The PDK used here is ASAP7 with modified .lib files: the timing, capacitance and power values were changed, while the .lef, .gds and wire RC files are unchanged. All results below are for the modified .lib, and differ from what the original PDK gives.

--- src/rtl/rv_fetch_pkg.sv ---
// rtl/rv_fetch_pkg.sv - shared constants and width helper for the fetch queue
package rv_fetch_pkg;

    localparam int INSTR_W = 32;
    localparam int PC_STEP = 4;

    // Width of a counter that must hold 0..depth inclusive
    function automatic int cnt_w(input int depth);
        return $clog2(depth) + 1;
    endfunction

endpackage

--- src/rtl/fetch_fifo.sv ---
// rtl/fetch_fifo.sv - flop-based instruction queue with flush, head read straight from storage flops
module fetch_fifo
    import rv_fetch_pkg::*;
#(
    parameter int WIDTH = 64,
    parameter int DEPTH = 4,
    localparam int CW = cnt_w(DEPTH),
    localparam int AW = $clog2(DEPTH)
) (
    input  logic             clk,
    input  logic             rst_n,
    input  logic             i_flush,
    input  logic             i_push,
    input  logic [WIDTH-1:0] i_data,
    input  logic             i_pop,
    output logic             o_valid,
    output logic [WIDTH-1:0] o_data,
    output logic [CW-1:0]    o_count
);

    logic [WIDTH-1:0] r_mem [DEPTH];
    logic [AW-1:0]    r_wr_ptr;
    logic [AW-1:0]    r_rd_ptr;
    logic [CW-1:0]    r_count;
    logic             w_pop;

    // Popping an empty queue is ignored so the count can never underflow
    assign w_pop = i_pop && (r_count != '0);

    // Storage, pointers and occupancy; flush empties the queue but leaves data flops alone
    always_ff @(posedge clk or negedge rst_n) begin
        if (!rst_n) begin
            for (int i = 0; i < DEPTH; i++) begin
                r_mem[i] <= '0;
            end
            r_wr_ptr <= '0;
            r_rd_ptr <= '0;
            r_count  <= '0;
        end else if (i_flush) begin
            r_wr_ptr <= '0;
            r_rd_ptr <= '0;
            r_count  <= '0;
        end else begin
            if (i_push) begin
                r_mem[r_wr_ptr] <= i_data;
                r_wr_ptr        <= r_wr_ptr + 1'b1;
            end
            if (w_pop) begin
                r_rd_ptr <= r_rd_ptr + 1'b1;
            end
            r_count <= r_count + CW'(i_push) - CW'(w_pop);
        end
    end

    assign o_valid = (r_count != '0);
    assign o_data  = r_mem[r_rd_ptr];
    assign o_count = r_count;

endmodule

--- src/rtl/rv_fetch_queue.sv ---
// rtl/rv_fetch_queue.sv - instruction fetch request generator with in-order response queue and redirect kill
module rv_fetch_queue
    import rv_fetch_pkg::*;
#(
    parameter int              XLEN     = 32,
    parameter int              DEPTH    = 4,
    parameter logic [XLEN-1:0] RESET_PC = '0,
    localparam int             CW       = cnt_w(DEPTH)
) (
    input  logic               clk,
    input  logic               reset,
    input  logic               redirect_valid,
    input  logic [XLEN-1:0]    redirect_pc,
    output logic               imem_req_valid,
    input  logic               imem_req_ready,
    output logic [XLEN-1:0]    imem_req_addr,
    input  logic               imem_rsp_valid,
    input  logic [INSTR_W-1:0] imem_rsp_data,
    output logic               inst_valid,
    input  logic               inst_ready,
    output logic [INSTR_W-1:0] inst_data,
    output logic [XLEN-1:0]    inst_pc,
    output logic [CW-1:0]      queue_count
);

    localparam int QW = XLEN + INSTR_W;

    logic [XLEN-1:0] r_fetch_pc;
    logic [XLEN-1:0] r_rsp_pc;
    logic [CW-1:0]   r_outstanding;
    logic [CW-1:0]   r_kill_cnt;

    logic [XLEN-1:0] w_redirect_pc;
    logic [CW:0]     w_inflight;
    logic            w_req_valid;
    logic            w_req_fire;
    logic            w_kill_active;
    logic            w_push;
    logic            w_pop;
    logic [QW-1:0]   w_head;

    assign w_redirect_pc = {redirect_pc[XLEN-1:2], 2'b00};

    // Queued plus in-flight entries bound the requests, so every response has a free slot
    assign w_inflight    = {1'b0, queue_count} + {1'b0, r_outstanding};
    assign w_req_valid   = reset && !redirect_valid && (w_inflight < (CW+1)'(DEPTH));
    assign w_req_fire    = w_req_valid && imem_req_ready;

    // Responses to requests issued before a redirect are dropped until kill_cnt drains
    assign w_kill_active = (r_kill_cnt != '0);
    assign w_push        = imem_rsp_valid && !redirect_valid && !w_kill_active;
    assign w_pop         = inst_valid && inst_ready && !redirect_valid;

    assign imem_req_valid = w_req_valid;
    assign imem_req_addr  = r_fetch_pc;

    // Next address to request; redirect overrides any handshake
    always_ff @(posedge clk or negedge reset) begin
        if (!reset) begin
            r_fetch_pc <= RESET_PC;
        end else if (redirect_valid) begin
            r_fetch_pc <= w_redirect_pc;
        end else if (w_req_fire) begin
            r_fetch_pc <= r_fetch_pc + XLEN'(PC_STEP);
        end
    end

    // PC tagged onto the next accepted response, advancing only on real pushes
    always_ff @(posedge clk or negedge reset) begin
        if (!reset) begin
            r_rsp_pc <= RESET_PC;
        end else if (redirect_valid) begin
            r_rsp_pc <= w_redirect_pc;
        end else if (w_push) begin
            r_rsp_pc <= r_rsp_pc + XLEN'(PC_STEP);
        end
    end

    // Requests handed to memory whose response has not yet come back
    always_ff @(posedge clk or negedge reset) begin
        if (!reset) begin
            r_outstanding <= '0;
        end else begin
            r_outstanding <= r_outstanding + CW'(w_req_fire) - CW'(imem_rsp_valid);
        end
    end

    // Stale-response counter: on redirect every outstanding request is stale, minus one answered now
    always_ff @(posedge clk or negedge reset) begin
        if (!reset) begin
            r_kill_cnt <= '0;
        end else if (redirect_valid) begin
            r_kill_cnt <= r_outstanding - CW'(imem_rsp_valid);
        end else if (imem_rsp_valid && w_kill_active) begin
            r_kill_cnt <= r_kill_cnt - 1'b1;
        end
    end

    fetch_fifo #(
        .WIDTH (QW),
        .DEPTH (DEPTH)
    ) u_fifo (
        .clk     (clk),
        .rst_n   (reset),
        .i_flush (redirect_valid),
        .i_push  (w_push),
        .i_data  ({r_rsp_pc, imem_rsp_data}),
        .i_pop   (w_pop),
        .o_valid (inst_valid),
        .o_data  (w_head),
        .o_count (queue_count)
    );

    assign inst_data = w_head[INSTR_W-1:0];
    assign inst_pc   = w_head[QW-1:INSTR_W];

endmodule

--- config.mk ---
export PLATFORM = asap7
export DESIGN_NAME = rv_fetch_queue
export DESIGN_NICKNAME = d
export VERILOG_FILES = /design/src/rtl/rv_fetch_pkg.sv /design/src/rtl/fetch_fifo.sv /design/src/rtl/rv_fetch_queue.sv
export SDC_FILE = /design/constraint.sdc
export NUM_CORES = 1
export LEC_CHECK = 0
export ABC_CLOCK_PERIOD_IN_PS = 840
export BUFFER_PORTS_ARGS = -buffer_cell BUFx2_ASAP7_75t_R
export CAP_MARGIN = 15
export CORE_MARGIN = 1.5
export CORE_UTILIZATION = 52
export CORNER = WC
export DETAILED_ROUTE_END_ITERATION = 10
export GPL_TIMING_DRIVEN = 0
export PLACE_DENSITY = 0.72
export RECOVER_POWER = 50
export SETUP_SLACK_MARGIN = 2.0
export SKIP_CTS_REPAIR_TIMING = 1
export SLEW_MARGIN = 0
export SYNTH_ARGS = -nofsm -noshare
export SYNTH_HDL_FRONTEND = slang
export SYNTH_HIERARCHICAL = 1
export SYNTH_MINIMUM_KEEP_SIZE = 0
export SYNTH_SLANG_ARGS = --single-unit
export WC_NLDM_LIB_FILES = /design/modified/asap7sc7p5t_AO_RVT_SS_nldm_211120.lib /design/modified/asap7sc7p5t_INVBUF_RVT_SS_nldm_220122.lib /design/modified/asap7sc7p5t_OA_RVT_SS_nldm_211120.lib /design/modified/asap7sc7p5t_SIMPLE_RVT_SS_nldm_211120.lib /design/modified/asap7sc7p5t_SEQ_RVT_SS_nldm_220123.lib
--- constraint.sdc ---
# times in ps, capacitances in fF
create_clock -name clk -period 840 [get_ports clk]
set_input_delay 252 -clock clk [delete_from_list [all_inputs] [get_ports clk]]
set_output_delay 252 -clock clk [all_outputs]
set_load 0.5 [all_outputs]
--- asap7_excerpts/config.mk ---
# Some lines of asap7/config.mk
# The design's config.mk overrides what is set with ?=.
export DONT_USE_CELLS          = *x1p*_ASAP7* *xp*_ASAP7*
export DONT_USE_CELLS          += SDF* ICG*
export IO_PLACER_H             ?= M4
export IO_PLACER_V             ?= M5
export PLACE_DENSITY ?= 0.60
export MIN_ROUTING_LAYER       ?= M2
export MIN_CLK_ROUTING_LAYER   ?= M4
export MAX_ROUTING_LAYER       ?= M7
--- asap7_excerpts/tech.lef ---
# Some lines of asap7/lef/asap7_tech_1x_201209.lef
LAYER M1
  TYPE ROUTING ;
  DIRECTION VERTICAL ;
  PITCH 0.036 ;
  WIDTH 0.018 ;
END M1
LAYER M2
  TYPE ROUTING ;
  DIRECTION HORIZONTAL ;
  WIDTH 0.018 ;
  PITCH 0.045 0.036 ;
END M2
LAYER M3
  TYPE ROUTING ;
  DIRECTION VERTICAL ;
  PITCH 0.036 ;
  WIDTH 0.018 ;
END M3
LAYER M4
  TYPE ROUTING ;
  DIRECTION HORIZONTAL ;
  PITCH 0.048 ;
  WIDTH 0.024 ;
END M4
LAYER M5
  TYPE ROUTING ;
  DIRECTION VERTICAL ;
  PITCH 0.048 ;
  WIDTH 0.024 ;
END M5
LAYER M6
  TYPE ROUTING ;
  DIRECTION HORIZONTAL ;
  PITCH 0.064 ;
  WIDTH 0.032 ;
END M6
LAYER M7
  TYPE ROUTING ;
  DIRECTION VERTICAL ;
  PITCH 0.064 ;
  WIDTH 0.032 ;
  TYPE ROUTING ;
  DIRECTION VERTICAL ;
END M7
# Some lines of asap7/lef/asap7sc7p5t_28_R_1x_220121a.lef
SITE asap7sc7p5t
  CLASS CORE ;
  SIZE 0.054 BY 0.270 ;
END asap7sc7p5t
--- asap7_excerpts/setRC.tcl ---
# Some lines of asap7/setRC.tcl
# kohm/um and fF/um, for estimates until the routed wires are extracted.
set_layer_rc -layer M2 -resistance 4.62311E-02 -capacitance 1.84542E-01
set_layer_rc -layer M3 -resistance 3.63251E-02 -capacitance 1.53955E-01
set_layer_rc -layer M4 -resistance 2.03083E-02 -capacitance 1.89434E-01
set_layer_rc -layer M5 -resistance 1.93005E-02 -capacitance 1.71593E-01
set_layer_rc -layer M6 -resistance 1.18619E-02 -capacitance 1.76146E-01
set_layer_rc -layer M7 -resistance 1.25311E-02 -capacitance 1.47030E-01
set_wire_rc -signal -resistance 3.23151E-02 -capacitance 1.73323E-01
set_wire_rc -clock -resistance 5.13971E-02 -capacitance 1.44549E-01
--- asap7_excerpts/modified/cells.lib ---
/* Modified .lib (not the original ASAP7 values) */
/* Excerpt of the modified library that the flow read. It holds, for a selection of cell families,
   the type with the most instances after synthesis (run 1). Some cells of the worst setup path
   after layout (run 1) are included. Some of that path's arcs have their delay table, with only the
   index points near the path's slews and loads. Further tables are examples, with their first few
   index points only. All files have the units and conditions of the first. Other cells, attributes
   and tables are omitted. */
/* /design/modified/asap7sc7p5t_AO_RVT_SS_nldm_211120.lib (modified) */
library (asap7sc7p5t_AO_RVT_SS_nldm_211120) {
  delay_model : table_lookup;
  capacitive_load_unit (1,ff);
  leakage_power_unit : "1pW";
  time_unit : "1ps";
  voltage_unit : "1V";
  input_threshold_pct_fall : 50;
  input_threshold_pct_rise : 50;
  nom_voltage : 0.63;
  output_threshold_pct_fall : 50;
  output_threshold_pct_rise : 50;
  slew_lower_threshold_pct_fall : 10;
  slew_lower_threshold_pct_rise : 10;
  slew_upper_threshold_pct_fall : 90;
  slew_upper_threshold_pct_rise : 90;
  lu_table_template (delay_template_7x7_x1) {
    variable_1 : input_net_transition;
    variable_2 : total_output_net_capacitance;
  }
  power_lut_template (power_template_7x7_x1) {
    variable_1 : input_transition_time;
    variable_2 : total_output_net_capacitance;
  }
  cell (AO21x1_ASAP7_75t_R) {
    area : 0.08748;
    leakage_power () {
      value : 989.253;
    }
    pin (Y) {
      direction : output;
      function : "(A1 * A2) + (B)";
      timing () {
        related_pin : "A1";
        timing_sense : positive_unate;
        timing_type : combinational;
        cell_rise (delay_template_7x7_x1) {
          index_1 ("5, 10, 20");
          index_2 ("0.72, 1.44");
          values ( \
            "23.3039, 28.2628", \
            "24.4964, 29.4583", \
            "26.8029, 31.7324" \
          );
        }
      }
      internal_power () {
        related_pin : "B";
        when : "(!A1 * !A2)";
        rise_power (power_template_7x7_x1) {
          index_1 ("5, 10");
          index_2 ("0.72, 1.44");
          values ( \
            "0.0528431, 0.0545766", \
            "0.0513124, 0.053113" \
          );
        }
      }
    }
    pin (A1) {
      direction : input;
      capacitance : 0.344719;
    }
    pin (A2) {
      direction : input;
      capacitance : 0.353929;
    }
    pin (B) {
      direction : input;
      capacitance : 0.354524;
    }
  }
}
/* /design/modified/asap7sc7p5t_INVBUF_RVT_SS_nldm_220122.lib (modified) */
library (asap7sc7p5t_INVBUF_RVT_SS_nldm_211120) {
  lu_table_template (delay_template_7x7_x1) {
    variable_1 : input_net_transition;
    variable_2 : total_output_net_capacitance;
  }
  cell (BUFx24_ASAP7_75t_R) {
    area : 0.4374;
    pin (Y) {
      direction : output;
      function : "A";
      timing () {
        related_pin : "A";
        timing_sense : positive_unate;
        timing_type : combinational;
        cell_rise (delay_template_7x7_x1) {
          index_1 ("20, 40, 80");
          index_2 ("46.08, 92.16");
          values ( \
            "45.9209, 59.8377", \
            "53.045, 66.9401", \
            "65.2133, 79.1447" \
          );
        }
      }
    }
    pin (A) {
      direction : input;
      capacitance : 2.0108;
    }
  }
  cell (BUFx2_ASAP7_75t_R) {
    area : 0.0729;
    leakage_power () {
      value : 1508.72;
    }
    pin (Y) {
      direction : output;
      function : "A";
      timing () {
        related_pin : "A";
        timing_sense : positive_unate;
        timing_type : combinational;
        cell_rise (delay_template_7x7_x1) {
          index_1 ("5, 10, 20, 40, 80");
          index_2 ("1.44, 2.88");
          values ( \
            "22.9427, 27.9225", \
            "24.7259, 29.7281", \
            "28.1032, 33.0602", \
            "34.4999, 39.4761", \
            "44.0799, 49.1963" \
          );
        }
      }
    }
    pin (A) {
      direction : input;
      capacitance : 0.46598;
    }
  }
  cell (BUFx8_ASAP7_75t_R) {
    area : 0.17496;
    pin (Y) {
      direction : output;
      function : "A";
      timing () {
        related_pin : "A";
        timing_sense : positive_unate;
        timing_type : combinational;
        cell_rise (delay_template_7x7_x1) {
          index_1 ("5, 10");
          index_2 ("11.52, 23.04");
          values ( \
            "35.5491, 45.2678", \
            "37.198, 46.915" \
          );
        }
      }
    }
    pin (A) {
      direction : input;
      capacitance : 0.732137;
    }
  }
  cell (INVx1_ASAP7_75t_R) {
    area : 0.04374;
    leakage_power () {
      value : 403.08;
    }
    pin (Y) {
      direction : output;
      function : "!A";
      timing () {
        related_pin : "A";
        timing_sense : negative_unate;
        timing_type : combinational;
        cell_rise (delay_template_7x7_x1) {
          index_1 ("5, 10");
          index_2 ("0.72, 1.44");
          values ( \
            "6.85586, 10.0901", \
            "8.0768, 11.3333" \
          );
        }
      }
    }
    pin (A) {
      direction : input;
      capacitance : 0.572978;
    }
  }
}
/* /design/modified/asap7sc7p5t_OA_RVT_SS_nldm_211120.lib (modified) */
library (asap7sc7p5t_OA_RVT_SS_nldm_211120) {
  lu_table_template (delay_template_7x7_x1) {
    variable_1 : input_net_transition;
    variable_2 : total_output_net_capacitance;
  }
  cell (OAI21x1_ASAP7_75t_R) {
    area : 0.11664;
    leakage_power () {
      value : 2023.76;
    }
    pin (Y) {
      direction : output;
      function : "(!A1 * !A2) + (!B)";
      timing () {
        related_pin : "A1";
        timing_sense : negative_unate;
        timing_type : combinational;
        cell_rise (delay_template_7x7_x1) {
          index_1 ("5, 10");
          index_2 ("0.72, 1.44");
          values ( \
            "10.1251, 13.2582", \
            "11.0703, 14.1885" \
          );
        }
      }
    }
    pin (A1) {
      direction : input;
      capacitance : 0.853439;
    }
    pin (A2) {
      direction : input;
      capacitance : 0.725725;
    }
    pin (B) {
      direction : input;
      capacitance : 0.969075;
    }
  }
}
/* /design/modified/asap7sc7p5t_SIMPLE_RVT_SS_nldm_211120.lib (modified) */
library (asap7sc7p5t_SIMPLE_RVT_SS_nldm_211120) {
  lu_table_template (delay_template_7x7_x1) {
    variable_1 : input_net_transition;
    variable_2 : total_output_net_capacitance;
  }
  power_lut_template (power_template_7x7_x1) {
    variable_1 : input_transition_time;
    variable_2 : total_output_net_capacitance;
  }
  cell (AND2x2_ASAP7_75t_R) {
    area : 0.08748;
    leakage_power () {
      value : 1739.01;
    }
    pin (Y) {
      direction : output;
      function : "(A * B)";
    }
    pin (A) {
      direction : input;
      capacitance : 0.299822;
    }
    pin (B) {
      direction : input;
      capacitance : 0.32856;
    }
  }
  cell (AND3x1_ASAP7_75t_R) {
    area : 0.08748;
    pin (Y) {
      direction : output;
      function : "(A * B * C)";
      timing () {
        related_pin : "A";
        timing_sense : positive_unate;
        timing_type : combinational;
        cell_rise (delay_template_7x7_x1) {
          index_1 ("20, 40");
          index_2 ("0.72, 1.44");
          values ( \
            "34.9294, 40.5644", \
            "40.5553, 46.1725" \
          );
        }
      }
    }
    pin (A) {
      direction : input;
      capacitance : 0.367608;
    }
    pin (B) {
      direction : input;
      capacitance : 0.342459;
    }
    pin (C) {
      direction : input;
      capacitance : 0.34193;
    }
  }
  cell (AND4x1_ASAP7_75t_R) {
    area : 0.10206;
    pin (Y) {
      direction : output;
      function : "(A * B * C * D)";
      timing () {
        related_pin : "D";
        timing_sense : positive_unate;
        timing_type : combinational;
        cell_rise (delay_template_7x7_x1) {
          index_1 ("160, 320");
          index_2 ("0.72, 1.44");
          values ( \
            "61.091, 67.6567", \
            "73.1637, 80.2981" \
          );
        }
      }
    }
    pin (A) {
      direction : input;
      capacitance : 0.370551;
    }
    pin (B) {
      direction : input;
      capacitance : 0.34233;
    }
    pin (C) {
      direction : input;
      capacitance : 0.339897;
    }
    pin (D) {
      direction : input;
      capacitance : 0.352742;
    }
  }
  cell (FAx1_ASAP7_75t_R) {
    area : 0.20412;
    leakage_power () {
      value : 1609.48;
    }
    pin (CON) {
      direction : output;
      function : "(!A * !B) + (!A * !CI) + (!B * !CI)";
      timing () {
        related_pin : "A";
        timing_sense : negative_unate;
        timing_type : combinational;
        cell_rise (delay_template_7x7_x1) {
          index_1 ("5, 10");
          index_2 ("0.72, 1.44, 2.88");
          values ( \
            "21.4778, 28.3488, 41.9753", \
            "22.7324, 29.6244, 43.2836" \
          );
        }
      }
    }
    pin (SN) {
      direction : output;
      function : "(A * B * !CI) + (A * !B * CI) + (!A * B * CI) + (!A * !B * !CI)";
    }
    pin (A) {
      direction : input;
      capacitance : 1.31151;
    }
    pin (B) {
      direction : input;
      capacitance : 1.43502;
    }
    pin (CI) {
      direction : input;
      capacitance : 1.08896;
    }
  }
  cell (NAND2x1_ASAP7_75t_R) {
    area : 0.08748;
    leakage_power () {
      value : 836.318;
    }
    pin (Y) {
      direction : output;
      function : "(!A) + (!B)";
      timing () {
        related_pin : "A";
        timing_sense : negative_unate;
        timing_type : combinational;
        cell_rise (delay_template_7x7_x1) {
          index_1 ("5, 10");
          index_2 ("0.72, 1.44");
          values ( \
            "9.96349, 13.1228", \
            "11.0579, 14.2443" \
          );
        }
      }
    }
    pin (A) {
      direction : input;
      capacitance : 0.776915;
    }
    pin (B) {
      direction : input;
      capacitance : 0.776533;
    }
  }
  cell (NOR2x1_ASAP7_75t_R) {
    area : 0.08748;
    leakage_power () {
      value : 1271.38;
    }
    pin (Y) {
      direction : output;
      function : "(!A * !B)";
      timing () {
        related_pin : "A";
        timing_sense : negative_unate;
        timing_type : combinational;
        cell_rise (delay_template_7x7_x1) {
          index_1 ("5, 10, 20");
          index_2 ("0.72, 1.44, 2.88");
          values ( \
            "11.5741, 15.4337, 23.0686", \
            "12.9287, 16.817, 24.4833", \
            "15.2738, 19.1911, 26.904" \
          );
        }
      }
      internal_power () {
        related_pin : "B";
        rise_power (power_template_7x7_x1) {
          index_1 ("5, 10");
          index_2 ("0.72, 1.44, 2.88");
          values ( \
            "0.136088, 0.138068, 0.139156", \
            "0.132439, 0.134815, 0.136802" \
          );
        }
      }
    }
    pin (A) {
      direction : input;
      capacitance : 0.695752;
    }
    pin (B) {
      direction : input;
      capacitance : 0.707184;
    }
  }
  cell (OR2x2_ASAP7_75t_R) {
    area : 0.08748;
    leakage_power () {
      value : 1668.63;
    }
    pin (Y) {
      direction : output;
      function : "(A) + (B)";
      timing () {
        related_pin : "A";
        timing_sense : positive_unate;
        timing_type : combinational;
        cell_rise (delay_template_7x7_x1) {
          index_1 ("5, 10, 20");
          index_2 ("1.44, 2.88");
          values ( \
            "19.8785, 23.922", \
            "21.3135, 25.3531", \
            "24.0325, 28.0617" \
          );
        }
      }
    }
    pin (A) {
      direction : input;
      capacitance : 0.331124;
    }
    pin (B) {
      direction : input;
      capacitance : 0.340775;
    }
  }
  cell (TIEHIx1_ASAP7_75t_R) {
    area : 0.04374;
    leakage_power () {
      value : 1.15109;
    }
    pin (H) {
      direction : output;
      function : "1";
    }
  }
  cell (XNOR2x2_ASAP7_75t_R) {
    area : 0.16038;
    leakage_power () {
      value : 2394.37;
    }
    pin (Y) {
      direction : output;
      function : "(A * B) + (!A * !B)";
      timing () {
        related_pin : "A";
        timing_sense : positive_unate;
        timing_type : combinational;
        when : "B";
        cell_rise (delay_template_7x7_x1) {
          index_1 ("5, 10");
          index_2 ("1.44, 2.88");
          values ( \
            "24.8139, 29.3934", \
            "25.8437, 30.4248" \
          );
        }
      }
    }
    pin (A) {
      direction : input;
      capacitance : 0.766862;
    }
    pin (B) {
      direction : input;
      capacitance : 0.729972;
    }
  }
}
/* /design/modified/asap7sc7p5t_SEQ_RVT_SS_nldm_220123.lib (modified) */
library (asap7sc7p5t_SEQ_RVT_SS_nldm_220123) {
  lu_table_template (delay_template_7x7) {
    variable_1 : input_net_transition;
    variable_2 : total_output_net_capacitance;
  }
  power_lut_template (passive_power_template_7x1) {
    variable_1 : input_transition_time;
  }
  cell (DFFASRHQNx1_ASAP7_75t_R) {
    area : 0.37908;
    leakage_power () {
      value : 2202.41;
    }
    pin (QN) {
      direction : output;
      function : "IQN";
      timing () {
        related_pin : "CLK";
        timing_sense : non_unate;
        timing_type : rising_edge;
        cell_rise (delay_template_7x7) {
          index_1 ("5, 10");
          index_2 ("0.72, 1.44, 2.88");
          values ( \
            "74.657, 82.7065, 96.0542", \
            "76.4806, 84.5446, 97.8884" \
          );
        }
      }
    }
    pin (CLK) {
      direction : input;
      capacitance : 0.316807;
      internal_power () {
        when : "(!D * !RESETN * !SETN * !QN)";
        rise_power (passive_power_template_7x1) {
          index_1 ("5, 10");
          values ( \
            "0.248354, 0.246514" \
          );
        }
      }
    }
    pin (D) {
      direction : input;
      capacitance : 0.385302;
    }
    pin (RESETN) {
      direction : input;
      capacitance : 0.513938;
    }
    pin (SETN) {
      direction : input;
      capacitance : 0.749279;
    }
    ff (IQN,IQNN) {
      clear : "!SETN";
      clocked_on : "CLK";
      next_state : "!D";
      preset : "!RESETN";
    }
  }
}
The following results are with the modified .lib, not the original.
After elaboration in Yosys (flattened, before gate mapping):

Cells that the tools add are included.
W data, S select, Z words.

* output and inout port bits: 101
* word-level logic and storage cells: 65
* bits of input ports: 70
* flip-flop bits (word level): 333

* order comparisons: 4
* bitwise operators: 3
* reduce and logical (&&, ||, !) cells: 19
* add/subtract/negate cells: 11
* muxes and demuxes: 17

Operator list (number)
* $bwmux W256: 1
* $mux W64: 3
* $bmux W64 S2: 1
* $demux W64 S2: 1
* $mux W32: 4
* $add A32 B3 Y32 const B: 2
* $logic_and A1 B1 Y1: 10
* $mux W3: 3
* $sub A3 B1 Y3: 3
* $mux W2: 4
* $reduce_bool A2 Y1: 4
* $add A3 B1 Y3: 2
* $ge A3 B3 Y1 const B: 2
* $not A2 Y3: 2
* $reduce_bool A3 Y1: 2
* $add A2 B1 Y2 const B: 2
* $add A3 B3 Y4: 1
* $lt A4 B3 Y1 const B: 1
* $lt A3 B1 Y1 const B: 1
* $sub A3 B1 Y3 const B: 1
* $logic_not A1 Y1: 2
* $reduce_and A2 Y1: 1
* $not A1 Y1: 1

Logic depth before layout (Yosys ltp):

Gate-level depths: netlist (run 1).

* word-level depth: 6
* depth in mapped cells: 11
* mapped depth without buffers: 9

By module:

The synthesis (run 1) kept the hierarchy.

Modules (own cells, without submodules)
* fetch_fifo: cells each 1617, instances 1, seq. area each 99.698 um^2, area an instance 220.173 um^2
* rv_fetch_queue: cells each 512, instances 1, seq. area each 25.019 um^2, area an instance 65.406 um^2

Worst setup path before layout (run 1):

OpenSTA, ideal clock, no wires.

* path kind: input port to output port
* from: input port redirect_valid
* to: output port imem_req_valid
* stages: 4
* required time: 588.0 ps
* setup slack: 216.9 ps
* path buffers: 1
* data arrival time: 371.1 ps
* cell sequence: INVx1 > AND4x1 > AND3x1 > BUFx2

* longest elaborated chain between the ends: 3

Ends and longest elaborated chain
* start: declaration: RTL line rv_fetch_queue.sv:12 `input logic redirect_valid,`
* $logic_not A1 Y1: RTL line rv_fetch_queue.sv:46 `assign w_req_valid = reset && !redirect_valid && (w_inflight < (CW+1)'(DEPTH));`
* $logic_and A1 B1 Y1 (2 in a row): RTL line rv_fetch_queue.sv:46
* end: declaration: RTL line rv_fetch_queue.sv:14 `output logic imem_req_valid,`

Every way passes these cells.

Worst setup path after layout (run 1):

* from: input port reset
* to: output port imem_req_valid

* longest elaborated chain between the ends: 2

Ends and longest elaborated chain
* start: declaration: RTL line rv_fetch_queue.sv:11 `input logic reset,`
* $logic_and A1 B1 Y1 (2 in a row): RTL line rv_fetch_queue.sv:46

Every way passes these cells.

The excerpt's cells in the synthesized netlist (run 1):

Cells by type
* AO21x1: number 384, total area 33.592 um^2
* DFFASRHQNx1: number 329, total area 124.717 um^2
* BUFx2: number 279, total area 20.339 um^2
* NOR2x1: number 268, total area 23.445 um^2
* INVx1: number 151, total area 6.605 um^2
* NAND2x1: number 76, total area 6.648 um^2
* OAI21x1: number 71, total area 8.281 um^2
* OR2x2: number 69, total area 6.036 um^2
* XNOR2x2: number 38, total area 6.094 um^2
* AND2x2: number 38, total area 3.324 um^2
* AND3x1: number 16, total area 1.400 um^2
* AND4x1: number 6, total area 0.612 um^2
* FAx1: number 2, total area 0.408 um^2
* TIEHIx1: number 2, total area 0.087 um^2
* types not in the excerpt (28): number 400, total area 43.988 um^2
* all cells: number 2129, total area 285.578 um^2

Slew, load and delay along the final worst setup path (run 1):

With extracted wires. A load is pins plus wire; the timer also models wire resistance, so a delay can differ from the table's value at that load.

* path kind: input port to output port
* arrival at the input port: 252.0 ps

Arc by arc
* BUFx8: pins A to Y, edge in and out rise to rise, wire delay to the input 0.1 ps, input slew 0.2 ps, load capacitance 22.94 fF, cell delay 39.1 ps
* BUFx24: pins A to Y, edge in and out rise to rise, wire delay to the input 1.7 ps, input slew 53.7 ps, load capacitance 58.01 fF, cell delay 45.1 ps
* AND4x1: pins D to Y, edge in and out rise to rise, wire delay to the input 57.6 ps, input slew 189.1 ps, load capacitance 1.24 fF, cell delay 68.0 ps
* AND3x1: pins A to Y, edge in and out rise to rise, wire delay to the input 0.2 ps, input slew 31.6 ps, load capacitance 1.27 fF, cell delay 42.4 ps
* BUFx2: pins A to Y, edge in and out rise to rise, wire delay to the input 0.2 ps, input slew 26.6 ps, load capacitance 0.68 fF, cell delay 27.6 ps
* BUFx2: pins A to Y, edge in and out rise to rise, wire delay to the input 0.1 ps, input slew 11.0 ps, load capacitance 0.76 fF, cell delay 22.7 ps

* data arrival time: 556.8 ps
* required time: 588.0 ps
* setup slack: 31.2 ps

The following results are with the modified .lib, not the original.
==> run_results.csv, run 1 <==
group,metric,value,unit
worst_setup_path,critPathTopFamily,"buffers and inverters",
grt,grt_first_pass_wirelength,9680,um
sta,fin_skew,11.9,ps
layout,fin_area,325,um2
routing,ant_nets,0,
floorplanning,coreArea,543,um2
routing,num_vias,19500,
floorplanning,die_w,26.4,um
worst_setup_path,max_stage_delay,68,ps
cts,clkSinkCount,329,
synthesis,synthTopCellsByCount,"AO21x1, DFFASRHQNx1, BUFx2",
synthesis,synth_area,286,um2
cts,clockBufferDepth,3,
layout,antenna_cells,0,
worst_setup_path,slowest_stage,"AND4x1",
cts,h-tree-depth,1,
sta,worst_slack,31.2,ps
layout,fin_cells,2840,
outcome,violations,"slew limit",
power_and_ir_drop,p_per_area,3140,nW/um2
sta,hold_ws,85.7,ps
worst_setup_path,crit_fanout,80,
cts,cts_root_buf,"BUFx8",
synthesis,synth_cell_types,42,
place,place.detailed.hpwl,4490,um
worst_setup_path,crit_chain,"BUFx8, BUFx24, AND4x1, AND3x1, BUFx2, BUFx2",
flow_run,maxCapViolCount,0,
place,place_inst,2807,
place,pre_cts_ws,-5.65,ps
sta,tightest_slew,444,ps
synthesis,synth.largest_area_cell,"DFFASRHQNx1",
synthesis,synth_cells,2129,
sta,maxSlewViolCount,228,
sta,min_period,809,ps
outcome,outcome,"complete, but fails checks",
synthesis,synth_ff_type,"DFFASRHQNx1",
place,dpl_cell_area,319,um2
routing,drt-m2-wl,2260,um
power_and_ir_drop,irDropWorstVdd,1.14,mV
routing,drt_iter0_markers,413,
synthesis,synth_area_leaders,"DFFASRHQNx1, AO21x1, NOR2x1",
grt,grtUsageTotal,10.6,%
place,gp_congestion,0.580,
sta,fmax,1240,MHz
hold_path,hp-class,"flop to flop",
synthesis,synth_seq_cells,329,
cts,clock_latency,119,ps
layout,num-nets-final,2729,
worst_setup_path,cp_data_arrival_time,557,ps
worst_setup_path,path_buf_inv,4,
worst_setup_path,worst-setup-path-type,"input pin to output port",
grt,grt_max_degree,91,
worst_setup_path,rrSetupSlack,309,ps
floorplanning,initial_core_util,52.6,%
synthesis,yosysSeqAreaShare,43.7,%
sta,hold_viol,0,
cts,clk_pin_slew,22,ps
routing,wl_per_cell,2.21,um
sta,finalSetupViolCount,0,
routing,wl_m3,3200,um
floorplanning,io_pins,171,
synthesis,post_synth.cell_area_avg,0.134,um2
synthesis,postSynth.asyncResetShare,100,%
sta,rsz0062_at_grt,"false",
routing,vias_per_cell,6.86,
routing,drc,0,
floorplanning,row_count,86,
grt,grt_pass1_vias,17900,
power_and_ir_drop,leakage,2820,nW
sta,fin_crit_sh,96.3,%
place,portBuffers,166,
grt,grt_overflow,0,
routing,wirelength,6270,um
routing,first_pass_iters,4,
floorplanning,die_h,26.4,um
cts,cts_tree,"done",
cts,cts_buffers,20,
floorplanning,die_area,699,um2
synthesis,yosysMostFrequentCell,"AO21x1",
synthesis,synth_warnings,33,
sta,slew_headroom,-38.7,%
routing,wl_m4,669,um
worst_setup_path,crit_top_cell,"BUFx2",
layout,syn_to_final_growth,13.8,%
worst_setup_path,critPathLaunchType,"input pin",
synthesis,netlist.area_leader.share,43.7,%
worst_setup_path,crit_required,588,ps
layout,drive_gt1_share,34.9,%
worst_setup_path,end_kind,"output port",
## final timing paths
| kind | start | to | cells past startpoint |
|---|---|---|---|
| worst max-delay path | reset | imem_req_valid | 6 |
| worst min-delay path | u_fifo/r_mem[223] | u_fifo/r_mem[223] | 2 |
| worst max register to register | r_kill_cnt[0] | u_fifo/r_mem[252] | 9 |
| worst min register to register | u_fifo/r_mem[223] | u_fifo/r_mem[223] | 2 |
| max in group asynchronous | reset | u_fifo/r_mem[228] | 3 |
| min in group asynchronous | reset | u_fifo/r_mem[10] | 1 |
## power breakdown
group          switching, W  leakage, nW  internal, W  total (W)
Sequential        0.0000448          509     0.000489   0.000534
Combinational      0.000120         2200     0.000172   0.000295
Clock              0.000105          117    0.0000855   0.000190
## stage by stage
step | setup TNS [ps] | power (W) | utilization [%]
finish | 0 | 0.00102 | 59.9
floorplan | 0 | 0.000756 | -
detailed placement | -5.65 | 0.000836 | 58.8
global route | 0 | 0.00106 | 59.9
CTS | -9.81 | 0.00102 | 60.1
global placement | -83831 | 0.000836 | 58.5
## kinds of logic after synthesis
group                      count (synthesis)  share of synthesized area (%)
buffers and inverters                    648                           17.5
xor gates and xnor gates                  45                           2.56
adders and majority gates                  2                          0.143
DFF                                      329                           43.7
AOI/OAI and AO/OA                        552                           18.7
and+or+nand+nor                          550                           17.3
other                                      3                         0.0459
## area by class of cell
class,count,area [um2]
plain buffers,496,43.2
clock buffers,26,6.71
clock inverters,7,0.365
fillers,2981,218
inverters,152,6.66
multi-input cells,1149,111
flip-flops and latches,329,125
well taps,172,5.02
tie cells,339,14.8
repair buffers,170,12.9
## state kept, by name, summed over array words and instances, names as in the netlist
name / count
r_rsp_pc: 30
u_fifo/r_mem: 256
u_fifo/o_count: 3
u_fifo/r_rd_ptr: 2
u_fifo/r_wr_ptr: 2
r_kill_cnt: 3
r_outstanding: 3
imem_req_addr: 30
## cell usage in the layout (no fill, tap or decap), types with 3 or more instances in the layout
cell type,netlist,routed
AND2x2,38,38
AND3x1,16,16
AND4x1,6,6
AND4x2,3,3
AO21x1,384,384
AO221x1,3,3
AO32x1,10,10
AOI21x1,5,5
BUFx12f,21,21
BUFx16f,0,18
BUFx2,279,455
BUFx3,188,185
BUFx4f,4,5
BUFx8,0,4
DFFASRHQNx1,329,329
INVx1,151,156
NAND2x1,76,76
NOR2x1,268,268
OA211x2,68,68
OA21x2,6,6
OAI21x1,71,71
OR2x2,69,69
OR2x4,4,5
OR3x1,31,31
OR4x1,17,17
OR4x2,3,3
OR5x1,11,11
TIEHIx1,2,329
TIELOx1,1,10
XNOR2x1,6,6
XNOR2x2,38,38
## worst reg2reg max path, delay by kind of cell (launching register included)
| kind | cells | stage delay (ps) |
|---|---|---|
| buffers and inverters | 4 | 175 |
| DFF | 1 | 91 |
| AOI/OAI and AO/OA | 1 | 34 |
| and+or+nand+nor | 4 | 192 |
## metal layers
| metal | vias up | part of all wire [%] | global-route usage, % |
|---|---|---|---|
| M1 | 7254 | - | - |
| M2 | 10900 | 36 | 24.9 |
| M3 | 1226 | 51 | 22.8 |
| M4 | 134 | 11 | 2.20 |
| M5 | 2 | 2.1 | 1.62 |
| M6 | 0 | 0 | 0 |
| M7 | - | 0 | 0 |
(Power assumes the default switching activity.)
==> run 2, diff against run 1 <==
- CORE_MARGIN: 1.5 -> default
- CTS_BUF_LIST: default -> BUFx8_ASAP7_75t_R
The following results are with the modified .lib, not the original.
==> run_results.csv, run 2 (same netlist as run 1, synthesis figures left out) <==
group,metric,value,unit
floorplanning,die_h,25.4,um
sta,tightest_slew,477,ps
layout,regMostFlops,"u_fifo/r_mem",
worst_setup_path,critPathLaunchType,"flop",
routing,first_pass_iters,4,
worst_setup_path,cp_data_arrival_time,558,ps
floorplanning,coreArea,543,um2
routing,ant_nets,0,
layout,fill_cells,2955,
outcome,violations,"slew limit",
layout,largest_register_ffs,256,
worst_setup_path,crit_chain,"BUFx2, INVx1, BUFx2, OAI21x1, AO21x1, BUFx2, BUFx2",
worst_setup_path,crit_required,588,ps
sta,rsz0062_at_grt,"false",
cts,cts_tree,"done",
layout,antenna_cells,0,
floorplanning,die_w,25.4,um
cts,cts_root_buf,"BUFx8",
worst_setup_path,rr_startpoint,"r_kill_cnt[0]",
flow_run,maxCapViolCount,0,
grt,grt_overflow,0,
routing,drt_iter0_markers,359,
cts,clock_latency,110,ps
sta,slew_headroom,-48.9,%
worst_setup_path,end_kind,"output port",
place,place_inst,2806,
worst_setup_path,rrSetupSlack,327,ps
worst_setup_path,crit_fanout,10,
worst_setup_path,max_stage_delay,128,ps
grt,grt_pass1_vias,18200,
worst_setup_path,slowest_stage,"DFFASRHQNx1",
power_and_ir_drop,leakage,2820,nW
layout,seqCellArea,125,um2
cts,clockBufferDepth,3,
sta,maxSlewViolCount,260,
hold_path,hold-path-endpoint,"u_fifo/r_mem[223]",
sta,fin_skew,7.13,ps
grt,grtUsageTotal,11.6,%
sta,hold_viol,0,
place,gp_congestion,0.593,
sta,fmax,1230,MHz
sta,fin_crit_sh,96.4,%
layout,mostFrequentLayoutCells,"BUFx2, AO21x1, DFFASRHQNx1, TIEHIx1, NOR2x1",
layout,drive_gt1_share,35.1,%
hold_path,whs_path_depth,2,
worst_setup_path,crit_start,"u_fifo/r_rd_ptr[0]",
layout,syn_to_final_growth,14.4,%
hold_path,hp-class,"flop to flop",
worst_setup_path,path_buf_inv,5,
hold_path,hold_path_startpoint,"u_fifo/r_mem[223]",
grt,grt_first_pass_wirelength,9650,um
floorplanning,die_area,647,um2
power_and_ir_drop,p_per_area,3160,nW/um2
place,portBuffers,166,
routing,num_vias,19900,
place,place.detailed.hpwl,4390,um
layout,fin_cells,2878,
worst_setup_path,critPathTopFamily,"buffers and inverters",
sta,finalSetupViolCount,0,
cts,h-tree-depth,2,
layout,layout_commonest_cell,"BUFx2",
worst_setup_path,r2r_end,"u_fifo/r_mem[248]",
worst_setup_path,worst-setup-path-type,"flop to output port",
routing,vias_per_cell,6.90,
routing,wl_per_cell,2.16,um
layout,num-nets-final,2750,
outcome,outcome,"complete, but fails checks",
sta,min_period,810,ps
floorplanning,io_pins,171,
layout,multiInputGateArea,111,um2
worst_setup_path,reg2reg_depth,9,
floorplanning,row_count,86,
floorplanning,initial_core_util,52.6,%
cts,clkSinkCount,329,
power_and_ir_drop,irDropWorstVdd,1.11,mV
routing,wirelength,6220,um
routing,drc,0,
cts,clk_pin_slew,18,ps
power_and_ir_drop,power,0.00103,W
grt,grt_max_degree,88,
cts,cts_buffers,42,
worst_setup_path,crit_top_cell,"BUFx2",
run 2: cell types whose count changed in the layout (fill, tap and decap cells not counted), sizes merged:
| cell | previous run | this run |
|---|---|---|
| INV | 159 | 179 |
| BUF | 692 | 710 |
run 2: power breakdown:
part           total, W  switching [W]  internal, W
logic          0.000293       0.000119     0.000172
registers      0.000535      0.0000454     0.000489
clock network  0.000205       0.000108    0.0000964
total           0.00103       0.000272     0.000758
run 2: tightest hold or removal path, delay by kind of cell (launching register included):
| kind | cells | cell delay [ps] |
|---|---|---|
| AOI/OAI and AO/OA | 1 | 23 |
| buffers and inverters | 1 | 11 |
| DFF | 1 | 77 |
run 2: cell type report:
type / instances / area share, %
Inverter: 152 / 2.04
Multi-Input combinational cell: 1149 / 33.9
Sequential cell: 329 / 38.2
Tap cell: 172 / 1.54
Tie cell: 339 / 4.54
Buffer: 496 / 13.2
Clock buffer: 45 / 2.41
Timing Repair Buffer: 169 / 3.80
Clock inverter: 27 / 0.375
run 2: worst max-delay path by stage:
stage	to	slack, ps	depth (start not counted)
floorplan	imem_req_valid	217	4
global placement	imem_req_valid	-706	5
detailed placement	imem_req_valid	97	5
CTS	inst_pc[13]	21	7
global route	inst_pc[13]	5	7
finish	inst_pc[13]	30	7
run 2: per-stage QoR:
step	setup slack, ps	cell area, um2	utilization [%]	TNS (ps)	hold slack, ps
after CTS	20.9	328	60.4	0	86.7
after global routing	4.73	327	60.2	0	87.1
after detailed placement	96.9	319	58.7	0	85.9
after floorplan	217	300	-	0	83.7
after global placement	-706	317	58.5	-81246	85.9
final	30.0	327	60.2	0	87.2
run 2: metal layers:
metal	wire, um	global-route usage, %	vias up
M7	0	0	-
M6	0	0	0
M5	177	2.51	0
M4	671	2.42	166
M3	3130	24.2	1311
M2	2240	27.6	11100
M1	-	-	7314
